### src/rtl/gen_fifo_defines_pkg.sv
// Shared types for the waveform generator: wave selector, FSM states and the
// default sample width.
package gen_fifo_defines_pkg;
  localparam int DATA_WIDTH = 16;

  typedef enum logic [1:0] {
    WAVE_SAW = 2'b00,
    WAVE_SQR = 2'b01,
    WAVE_TRI = 2'b10,
    WAVE_DC  = 2'b11
  } wave_e;

  typedef enum logic [1:0] {
    IDLE  = 2'b00,
    LOAD  = 2'b01,
    RUN   = 2'b10,
    DRAIN = 2'b11
  } gen_state_e;
endpackage

### src/rtl/funct_waveform_gen_if.sv
// Sample stream towards the downstream FIFO. A sample moves on any cycle with
// out_valid && out_ready; once raised, out_valid and out_data hold until then.
interface funct_waveform_gen_if #(
  parameter int DATA_WIDTH = gen_fifo_defines_pkg::DATA_WIDTH
);
  logic                  out_valid;
  logic                  out_ready;
  logic [DATA_WIDTH-1:0] out_data;

  modport master (output out_valid, output out_data, input out_ready);
  modport slave  (input out_valid, input out_data, output out_ready);
endinterface

### src/rtl/funct_wave_shaper.sv
// Combinational shape function of the phase, scaled by the amplitude and
// keeping the upper half of the full-width product.
module funct_wave_shaper
  import gen_fifo_defines_pkg::*;
#(
  parameter int DATA_WIDTH = gen_fifo_defines_pkg::DATA_WIDTH
) (
  input  logic [DATA_WIDTH-1:0] phase,
  input  wave_e                 wave_sel,
  input  logic [DATA_WIDTH-1:0] amp,
  output logic [DATA_WIDTH-1:0] sample
);
  logic [DATA_WIDTH-1:0]   shape;
  logic [DATA_WIDTH-1:0]   tri_t;
  logic [2*DATA_WIDTH-1:0] prod;

  always_comb begin
    shape = '0;
    tri_t = {phase[DATA_WIDTH-2:0], 1'b0};
    case (wave_sel)
      WAVE_SAW: shape = phase;
      WAVE_SQR: shape = phase[DATA_WIDTH-1] ? '1 : '0;
      WAVE_TRI: shape = phase[DATA_WIDTH-1] ? ~tri_t : tri_t;
      WAVE_DC:  shape = '1;
      default:  shape = '0;
    endcase
    prod   = {{DATA_WIDTH{1'b0}}, shape} * {{DATA_WIDTH{1'b0}}, amp};
    sample = prod[2*DATA_WIDTH-1:DATA_WIDTH];
  end
endmodule

### src/rtl/funct_waveform_gen.sv
// Waveform sample engine: phase accumulator and shaper feeding a registered
// valid/ready output, controlled by an IDLE/LOAD/RUN/DRAIN state machine.
module funct_waveform_gen
  import gen_fifo_defines_pkg::*;
#(
  parameter int DATA_WIDTH = gen_fifo_defines_pkg::DATA_WIDTH,
  parameter int CNT_WIDTH  = 16
) (
  input  logic                        clk,
  input  logic                        rst,
  input  logic                        start,
  input  logic                        stop,
  input  logic [1:0]                  wave_sel,
  input  logic [DATA_WIDTH-1:0]       freq_step,
  input  logic [DATA_WIDTH-1:0]       amp,
  funct_waveform_gen_if.master        out_if,
  output logic                        busy,
  output logic [CNT_WIDTH-1:0]        sample_cnt,
  output gen_state_e                  state_dbg
);
  gen_state_e            state, state_n;
  logic                  valid_q, valid_n;
  logic [DATA_WIDTH-1:0] data_q, data_n;
  logic [DATA_WIDTH-1:0] phase_q, phase_n;
  logic [CNT_WIDTH-1:0]  cnt_q, cnt_n;
  logic [DATA_WIDTH-1:0] step_sh, step_sh_n;
  logic [DATA_WIDTH-1:0] amp_sh, amp_sh_n;
  wave_e                 sel_sh, sel_sh_n;
  logic [DATA_WIDTH-1:0] sample;

  funct_wave_shaper #(.DATA_WIDTH(DATA_WIDTH)) u_shaper (
    .phase    (phase_q),
    .wave_sel (sel_sh),
    .amp      (amp_sh),
    .sample   (sample)
  );

  always_ff @(posedge clk) begin
    if (rst) begin
      state   <= IDLE;
      valid_q <= 1'b0;
      data_q  <= '0;
      phase_q <= '0;
      cnt_q   <= '0;
      step_sh <= '0;
      amp_sh  <= '0;
      sel_sh  <= WAVE_SAW;
    end else begin
      state   <= state_n;
      valid_q <= valid_n;
      data_q  <= data_n;
      phase_q <= phase_n;
      cnt_q   <= cnt_n;
      step_sh <= step_sh_n;
      amp_sh  <= amp_sh_n;
      sel_sh  <= sel_sh_n;
    end
  end

  always_comb begin
    state_n   = state;
    valid_n   = valid_q;
    data_n    = data_q;
    phase_n   = phase_q;
    cnt_n     = cnt_q;
    step_sh_n = step_sh;
    amp_sh_n  = amp_sh;
    sel_sh_n  = sel_sh;
    if (valid_q && out_if.out_ready) cnt_n = cnt_q + 1'b1;
    case (state)
      IDLE: begin
        if (start && !stop) state_n = LOAD;
      end
      LOAD: begin
        step_sh_n = freq_step;
        amp_sh_n  = amp;
        sel_sh_n  = wave_e'(wave_sel);
        phase_n   = '0;
        cnt_n     = '0;
        state_n   = RUN;
      end
      RUN: begin
        // stop suppresses the new sample; a stalled sample must still drain
        if (stop) begin
          if (valid_q && !out_if.out_ready) begin
            state_n = DRAIN;
          end else begin
            valid_n = 1'b0;
            state_n = IDLE;
          end
        end else if (!valid_q || out_if.out_ready) begin
          data_n  = sample;
          valid_n = 1'b1;
          phase_n = phase_q + step_sh;
        end
      end
      DRAIN: begin
        if (out_if.out_ready) begin
          valid_n = 1'b0;
          state_n = IDLE;
        end
      end
      default: state_n = IDLE;
    endcase
  end

  assign out_if.out_valid = valid_q;
  assign out_if.out_data  = data_q;
  assign busy             = (state != IDLE);
  assign sample_cnt       = cnt_q;
  assign state_dbg        = state;
endmodule

### src/flat_wrapper.sv
// flat-port wrapper written by rule: the top's interface ports become plain ports
module funct_waveform_gen_flat import gen_fifo_defines_pkg::*;
#(
  parameter int DATA_WIDTH = gen_fifo_defines_pkg::DATA_WIDTH,
  parameter int CNT_WIDTH  = 16
)
  (clk, rst, start, stop, wave_sel, freq_step, amp, busy, sample_cnt, state_dbg, out_if_out_valid, out_if_out_data, out_if_out_ready);
  funct_waveform_gen_if #(.DATA_WIDTH(DATA_WIDTH)) out_if_i ();
  input  logic clk;
  input  logic rst;
  input  logic start;
  input  logic stop;
  input  logic [1:0] wave_sel;
  input  logic [DATA_WIDTH-1:0] freq_step;
  input  logic [DATA_WIDTH-1:0] amp;
  output logic busy;
  output logic [CNT_WIDTH-1:0] sample_cnt;
  output gen_state_e state_dbg;
  output wire logic [$bits(out_if_i.out_valid)-1:0] out_if_out_valid;
  output wire logic [$bits(out_if_i.out_data)-1:0] out_if_out_data;
  input wire logic [$bits(out_if_i.out_ready)-1:0] out_if_out_ready;
  assign out_if_out_valid = out_if_i.out_valid;
  assign out_if_out_data = out_if_i.out_data;
  assign out_if_i.out_ready = out_if_out_ready;
  funct_waveform_gen #(.DATA_WIDTH(DATA_WIDTH), .CNT_WIDTH(CNT_WIDTH)) u_core (.clk(clk), .rst(rst), .start(start), .stop(stop), .wave_sel(wave_sel), .freq_step(freq_step), .amp(amp), .out_if(out_if_i), .busy(busy), .sample_cnt(sample_cnt), .state_dbg(state_dbg));
endmodule
### config.mk
export PLATFORM = asap7
export DESIGN_NAME = funct_waveform_gen_flat
export DESIGN_NICKNAME = d
export VERILOG_FILES = /design/src/rtl/gen_fifo_defines_pkg.sv /design/src/rtl/funct_waveform_gen_if.sv /design/src/rtl/funct_wave_shaper.sv /design/src/rtl/funct_waveform_gen.sv /design/src/flat_wrapper.sv
export SDC_FILE = /design/constraint.sdc
export NUM_CORES = 1
export LEC_CHECK = 0
export BUFFER_PORTS_ARGS = -buffer_cell BUFx2_ASAP7_75t_R
export CAP_MARGIN = 15
export CORE_AREA = 2 2 19.2 19.4
export CORNER = BC
export CTS_CLUSTER_DIAMETER = 5
export DETAILED_ROUTE_END_ITERATION = 6
export DIE_AREA = 0 0 21.2 21.4
export PLACE_DENSITY = 0.92
export SYNTH_ARGS = -nofsm -noshare
export SYNTH_HDL_FRONTEND = slang
export SYNTH_SLANG_ARGS = --single-unit
### constraint.sdc
# times in ps, capacitances in fF
create_clock -name clk -period 770 [get_ports clk]
set_input_delay 77 -clock clk [delete_from_list [all_inputs] [get_ports clk]]
set_output_delay 77 -clock clk [all_outputs]
set_load 2 [all_outputs]
==> run_results.csv, run 1 <==
group,metric,value,unit
floorplanning,io_pins,75,
finish,n_antenna_cell,0,
critical_path,start_kind,"flop",
clock_tree,cts_tree,"built",
finish,drive_above_1_share,32.0,%
grt,grt_overflow_total,0,
sta,finalHoldViolations,0,
clock_tree,numCtsBuffers,9,
placed_design,port-buffer-count,74,
clock_tree,cts.sinks,85,
power,p_sw_share,40.5,%
finish,fin_util,65.2,%
critical_path,cp_max_fo,16,
sta,finalCriticalPeriod,743,ps
sta,rsz0062_at_grt,"no",
critical_path,rr_endpoint,"u_core.out_if.out_data[4]",
worst_hold_path,min_to,"u_core.step_sh[14]",
critical_path,crit_required,814,ps
clock_tree,clk_pin_slew,24,ps
floorplanning,die_y,21.4,um
power,p_leak,138,nW
floorplanning,rows,63,
power,peakVddDrop,1.23,mV
clock_tree,max-clock-path-buffers,2,
power,p_clk_share,21.8,%
critical_path,crit_slowest_cell,"DFFHQNx2",
critical_path,rrSetupSlack,27,ps
grt,grt_pass1_wl,6170,um
grt,grt_usage,10.3,%
sta,setup_viol_count_final,0,
critical_path,crit_top_cell,"FAx1",
synth,synthArstFlopShare,0,%
sta,maxSlewViolCount,0,
power,p_comb_share,41.0,%
worst_hold_path,hold_depth,2,
detailed_routing,drc,0,
power,p_per_area,2610,mW/mm^2
power,seqPwrFrac,37.2,%
placed_design,dpl.hpwl,3190,um
sta,fin_tns_setup,0,ps
synth,netlist_top_cells_count,"INVx1, NOR2x1, FAx1",
synth,ys_seq_area_share,13.6,%
synth,synth_top_area_cell,"FAx1",
synth,syn-num-nets,1867,
floorplanning,die_width,21.2,um
floorplanning,start_util,62.8,%
finish,fin_nets,1889,
clock_tree,clk_latency,53,ps
synth,ys_types,42,
clock_tree,htree_num_levels,3,
sta,worstMarginPinSlew,138,ps
job,cap_viol_max_count,0,
worst_hold_path,hold_path.class,"primary input to flop",
synth,ys_warn_count,1,
synth,syn_area,183,sq um
worst_hold_path,hp-start,"freq_step[14]",
critical_path,crit_type,"flop to flop",
finish,area_delta_synth_final,3.81,%
detailed_routing,vias_per_cell,7.30,
critical_path,reg2reg_depth,25,
critical_path,timing.rr.start,"u_core.sel_sh[0]",
power,p_switching,201,uW
sta,max_freq,1350,MHz
synth,syn_avg_cell_area,0.112,sq um
detailed_routing,wl_m2,1090,um
synth,netlist_instances,1637,
critical_path,endpoint_kind,"flop",
grt,grt_pass1_vias,12600,
detailed_routing,dr_total_vias,13100,
synth,ys_seq_elements,85,
critical_path,arrival,787,ps
detailed_routing,wl_m3,2110,um
grt,grt_start_max_net_pins,62,
floorplanning,core,291,sq um
placed_design,routabilityCongestion,0.640,
clock_tree,clockRootBuffer,"BUFx4",
run_status,outcome,"finished clean",
placed_design,dpl_cell_area,188,sq um
sta,skew,5.93,ps
detailed_routing,totalWireLength,3840,um
detailed_routing,ant_nets,0,
detailed_routing,drtPass1Iterations,4,
critical_path,max_stage_delay,63,ps
power,p_int,295,uW
sta,relSlewSlack,56.8,%
sta,fin_crit_sh,96.6,%
synth,synth.most_common_cell,"INVx1",
synth,ys.flop_type,"DFFHQNx1",
sta,holdWs,42.0,ps
finish,fin_area,190,sq um
detailed_routing,m4_length,520,um
synth,synth_area_leaders,"FAx1, DFFHQNx1, NOR2x1, INVx1, XNOR2x2",
power,total_power,495,uW
detailed_routing,routedWlPerCell,2.15,um
synth,synth_top_cell_area_share,21.3,%
detailed_routing,drtIter0Drc,440,
floorplanning,die_area,454,sq um
clock_tree,hold_buffers,0,
==> cell type report <==
| type | instances | area, sq um |
|---|---|---|
| multi-input combinational | 1092 | 135 |
| sequential | 85 | 24.8 |
| clock buffer | 10 | 1.04 |
| fill | 1257 | 101 |
| timing repair buffer | 117 | 9.16 |
| tap | 126 | 3.67 |
| inverter | 354 | 15.5 |
| clock inverter | 6 | 1.02 |
==> through the flow <==
step	worst slack (ps)	cells
after floorplan	54.2	1637
after global placement	33.4	1773
after detailed placement	19.7	1773
after CTS	17.8	1789
after global routing	1.10	1790
final	26.5	1790
==> flip-flops by register name, indices dropped and copies added (netlist names) <==
register                 cells
u_core.amp_sh               16
u_core.out_if.out_data      16
u_core.out_if.out_valid      1
u_core.phase_q              16
u_core.sample_cnt           16
u_core.sel_sh                2
u_core.state_dbg             2
u_core.step_sh              16
==> cell families after synthesis <==
| logic type | Yosys count | share of synthesized area (%) |
|---|---|---|
| simple gates | 529 | 25.8 |
| xor+xnor | 120 | 10.5 |
| buf+inv | 460 | 12.8 |
| flops | 85 | 13.6 |
| fa+ha+maj | 230 | 24.1 |
| compound gates | 213 | 13.2 |
==> routing by layer <==
metal	GRT usage, %	up-vias	share of wire, %
M1	-	4636	-
M2	21.2	7276	28
M3	23.5	1023	55
M4	2.57	138	14
M5	2.11	0	3.0
M6	0	0	0
M7	0	-	0
==> placed cells by master, fill, tap and decap left out, drive strengths merged, types with 3 or more instances in the layout <==
master,instances
AND2,36
AND3,34
AND4,4
AO21,43
AO22,26
AO221,3
AO32,9
AOI21,9
AOI22,4
BUF,127
DFFHQN,85
FA,191
INV,358
MAJ,39
NAND2,53
NOR2,221
NOR3,3
OA21,51
OA211,47
OA22,5
OAI21,8
OR2,93
OR3,67
OR4,13
XNOR2,77
XOR2,43
==> power groups by stage <==
stage	clock network (mW)	registers (mW)	logic [mW]
final	0.108	0.184	0.203
after global routing	0.113	0.185	0.210
after CTS	0.108	0.184	0.201
after detailed placement	0	0.191	0.200
after global placement	0	0.191	0.198
after floorplan	0	0.182	0.186
==> worst max-delay path by stage <==
stage | start | end | slack [ps] | cells after the start
finish | u_core.sel_sh[0] | u_core.out_if.out_data[4] | 27 | 25
global route | u_core.sel_sh[0] | u_core.out_if.out_data[10] | 1 | 24
CTS | u_core.sel_sh[0] | u_core.out_if.out_data[10] | 18 | 21
detailed placement | u_core.sel_sh[0] | u_core.out_if.out_data[4] | 20 | 25
global placement | u_core.sel_sh[0] | u_core.out_if.out_data[10] | 33 | 21
floorplan | u_core.sel_sh[1] | u_core.out_if.out_data[15] | 54 | 28
==> critical path: cells and delay by family, from the launching register on <==
family | cells | cell delay [ps]
AND/OR/NAND/NOR | 5 | 113
XOR/XNOR | 1 | 21
flip-flops | 1 | 63
buffers and inverters | 4 | 80
AO/OA/AOI/OAI | 7 | 168
adder cells (fa/ha/maj) | 8 | 284
==> what timing repair did <==
action | CTS | global route
setup buffers | 0 | 1
setup endpoints to repair | 0 | 9
gates resized for setup | 0 | 2
endpoints found under the hold margin | 0 | 0
Power figures use the tool's default switching activity.
==> run 2, diff against run 1 <==
--- a/config.mk
+++ b/config.mk
@@ -7,12 +7,13 @@
 export LEC_CHECK = 0
 export BUFFER_PORTS_ARGS = -buffer_cell BUFx2_ASAP7_75t_R
 export CAP_MARGIN = 15
-export CORE_AREA = 2 2 19.2 19.4
+export CORE_AREA = 2 2 19.1 19.3
 export CORNER = BC
+export CTS_BUF_LIST = BUFx4_ASAP7_75t_R
 export CTS_CLUSTER_DIAMETER = 5
 export DETAILED_ROUTE_END_ITERATION = 6
-export DIE_AREA = 0 0 21.2 21.4
-export PLACE_DENSITY = 0.92
+export DIE_AREA = 0 0 21.1 21.3
+export PLACE_DENSITY = 0.93
 export SYNTH_ARGS = -nofsm -noshare
 export SYNTH_HDL_FRONTEND = slang
 export SYNTH_SLANG_ARGS = --single-unit
==> run 2 against run 1 <==
Net effect: core utilization rose by 0.46 points; register-to-register slack got worse by 2 ps; cell area barely moved; via count rose by 0.55%; cell count fell by 0.28%; sequential share of layout area barely moved; wire length rose by 0.26%; power rose by 2.9%; maximum frequency fell by 0.31%; setup slack got worse by 2.3 ps; largest cell class unchanged; clock power rose by 13%.
==> run_results.csv, run 2 (synthesis results as in run 1) <==
group,metric,value,unit
placed_design,dpl.hpwl,3150,um
critical_path,endpoint_kind,"flop",
sta,finalHoldViolations,0,
sta,setup_viol_count_final,0,
finish,most-common-layout-cells,"INVx1, NOR2x1, FAx1",
clock_tree,clk_latency,55,ps
grt,grt_overflow_total,0,
sta,worstMarginPinSlew,134,ps
critical_path,cp_max_fo,15,
power,p_leak,137,nW
floorplanning,die_width,21.1,um
power,p_per_area,2680,mW/mm^2
detailed_routing,ant_nets,0,
power,total_power,510,uW
sta,skew,5.55,ps
floorplanning,start_util,63.2,%
floorplanning,die_area,449,sq um
finish,fin_nets,1884,
detailed_routing,totalWireLength,3850,um
detailed_routing,drc,0,
finish,drive_above_1_share,31.6,%
critical_path,reg2reg_depth,20,
run_status,outcome,"finished clean",
detailed_routing,routedWlPerCell,2.16,um
detailed_routing,dr_total_vias,13100,
critical_path,crit_type,"flop to flop",
clock_tree,hold_buffers,0,
power,peakVddDrop,1.38,mV
critical_path,start_kind,"flop",
sta,fin_crit_sh,96.9,%
clock_tree,cts_setup_buffers,0,
clock_tree,numCtsBuffers,9,
finish,final_common_cell,"INVx1",
floorplanning,core,289,sq um
clock_tree,max-clock-path-buffers,2,
placed_design,routabilityCongestion,0.614,
sta,rsz0062_at_grt,"no",
clock_tree,htree_num_levels,3,
critical_path,arrival,790,ps
sta,maxSlewViolCount,0,
placed_design,port-buffer-count,74,
clock_tree,clk_pin_slew,28,ps
finish,n_antenna_cell,0,
grt,grt_start_max_net_pins,52,
grt,grt_pass1_wl,6170,um
sta,finalCriticalPeriod,746,ps
floorplanning,die_y,21.3,um
floorplanning,io_pins,75,
critical_path,crit_required,815,ps
clock_tree,cts.sinks,85,
grt,grt_usage,10.3,%
sta,max_freq,1340,MHz
job,cap_viol_max_count,0,
clock_tree,cts_tree,"built",
grt,grt_pass1_vias,12800,
sta,relSlewSlack,58.1,%
clock_tree,ctsResizeCount,0,
worst_hold_path,hold_depth,2,
finish,area_delta_synth_final,3.88,%
detailed_routing,drtPass1Iterations,4,
clock_tree,clockRootBuffer,"BUFx4",
floorplanning,rows,63,
worst_hold_path,hold_path.class,"primary input to flop",
detailed_routing,vias_per_cell,7.36,
sta,fin_tns_setup,0,ps
detailed_routing,drtIter0Drc,474,
-- run 2: changes by cell type in the layout (fill, tap and decap cells not counted), sizes merged --
| cell | delta |
|---|---|
| CKINVDC | +2 |
| BUF | -6 |
| INV | -1 |
-- run 2: metal layers --
layer / up-vias / track usage (%) / wire [um]
M7: - / 0 / 0
M6: 0 / 0 / 0
M5: 2 / 2.82 / 172
M4: 167 / 2.61 / 497
M3: 1057 / 23.8 / 2120
M2: 7292 / 20.6 / 1060
M1: 4627 / - / -
-- run 2: area by class of cell --
cell class / instances / area [sq um]
clock buffers: 9 / 0.919
clock inverters: 7 / 1.74
fillers: 1272 / 99.4
inverters: 354 / 15.5
multi-input cells: 1092 / 135
flip-flops and latches: 85 / 24.8
well taps: 126 / 3.67
repair buffers: 112 / 8.72
-- run 2: worst max-delay path, cell delays in order, from the launching register on --
cell and delay, ps:
DFFHQNx1 65, NOR2x2 27, AO32x1 33, OR3x1 60
OR2x2 35, FAx1 46, FAx1 55, XOR2x2 34
FAx1 30, INVx1 15, FAx1 32, INVx1 16
FAx1 79, MAJx2 39, MAJx2 20, AO21x1 16
AO32x1 28, OAI21x1 15, AOI211x1 36, OAI21x1 19
AND5x1 31
-- run 2: metrics by stage --
| stage | std cells | hold slack [ps] | util (%) | setup slack (ps) | instance area, sq um |
|---|---|---|---|---|---|
| after floorplan | 1637 | 44.0 | - | 54.2 | 183 |
| after global placement | 1767 | 45.1 | 64.7 | 39.3 | 187 |
| after detailed placement | 1767 | 45.8 | 64.7 | 20.6 | 187 |
| after CTS | 1783 | 38.8 | 65.6 | 21.0 | 190 |
| after global routing | 1785 | 37.4 | 65.7 | 0.414 | 190 |
| final | 1785 | 39.1 | 65.7 | 24.2 | 190 |
-- run 2: final timing paths --
check | start | endpoint | slack, ps
max | u_core.sel_sh[1] | u_core.out_if.out_data[10] | 24
max reg2reg | u_core.sel_sh[1] | u_core.out_if.out_data[10] | 24
min | freq_step[15] | u_core.step_sh[15] | 39
min reg2reg | u_core.out_if.out_data[12] | u_core.out_if.out_data[12] | 47
-- run 2: where the power goes --
part	switching, mW	leakage [nW]	internal, mW
combinational	0.117	121	0.0841
clock	0.0821	1.59	0.0403
sequential	0.0139	14.0	0.172
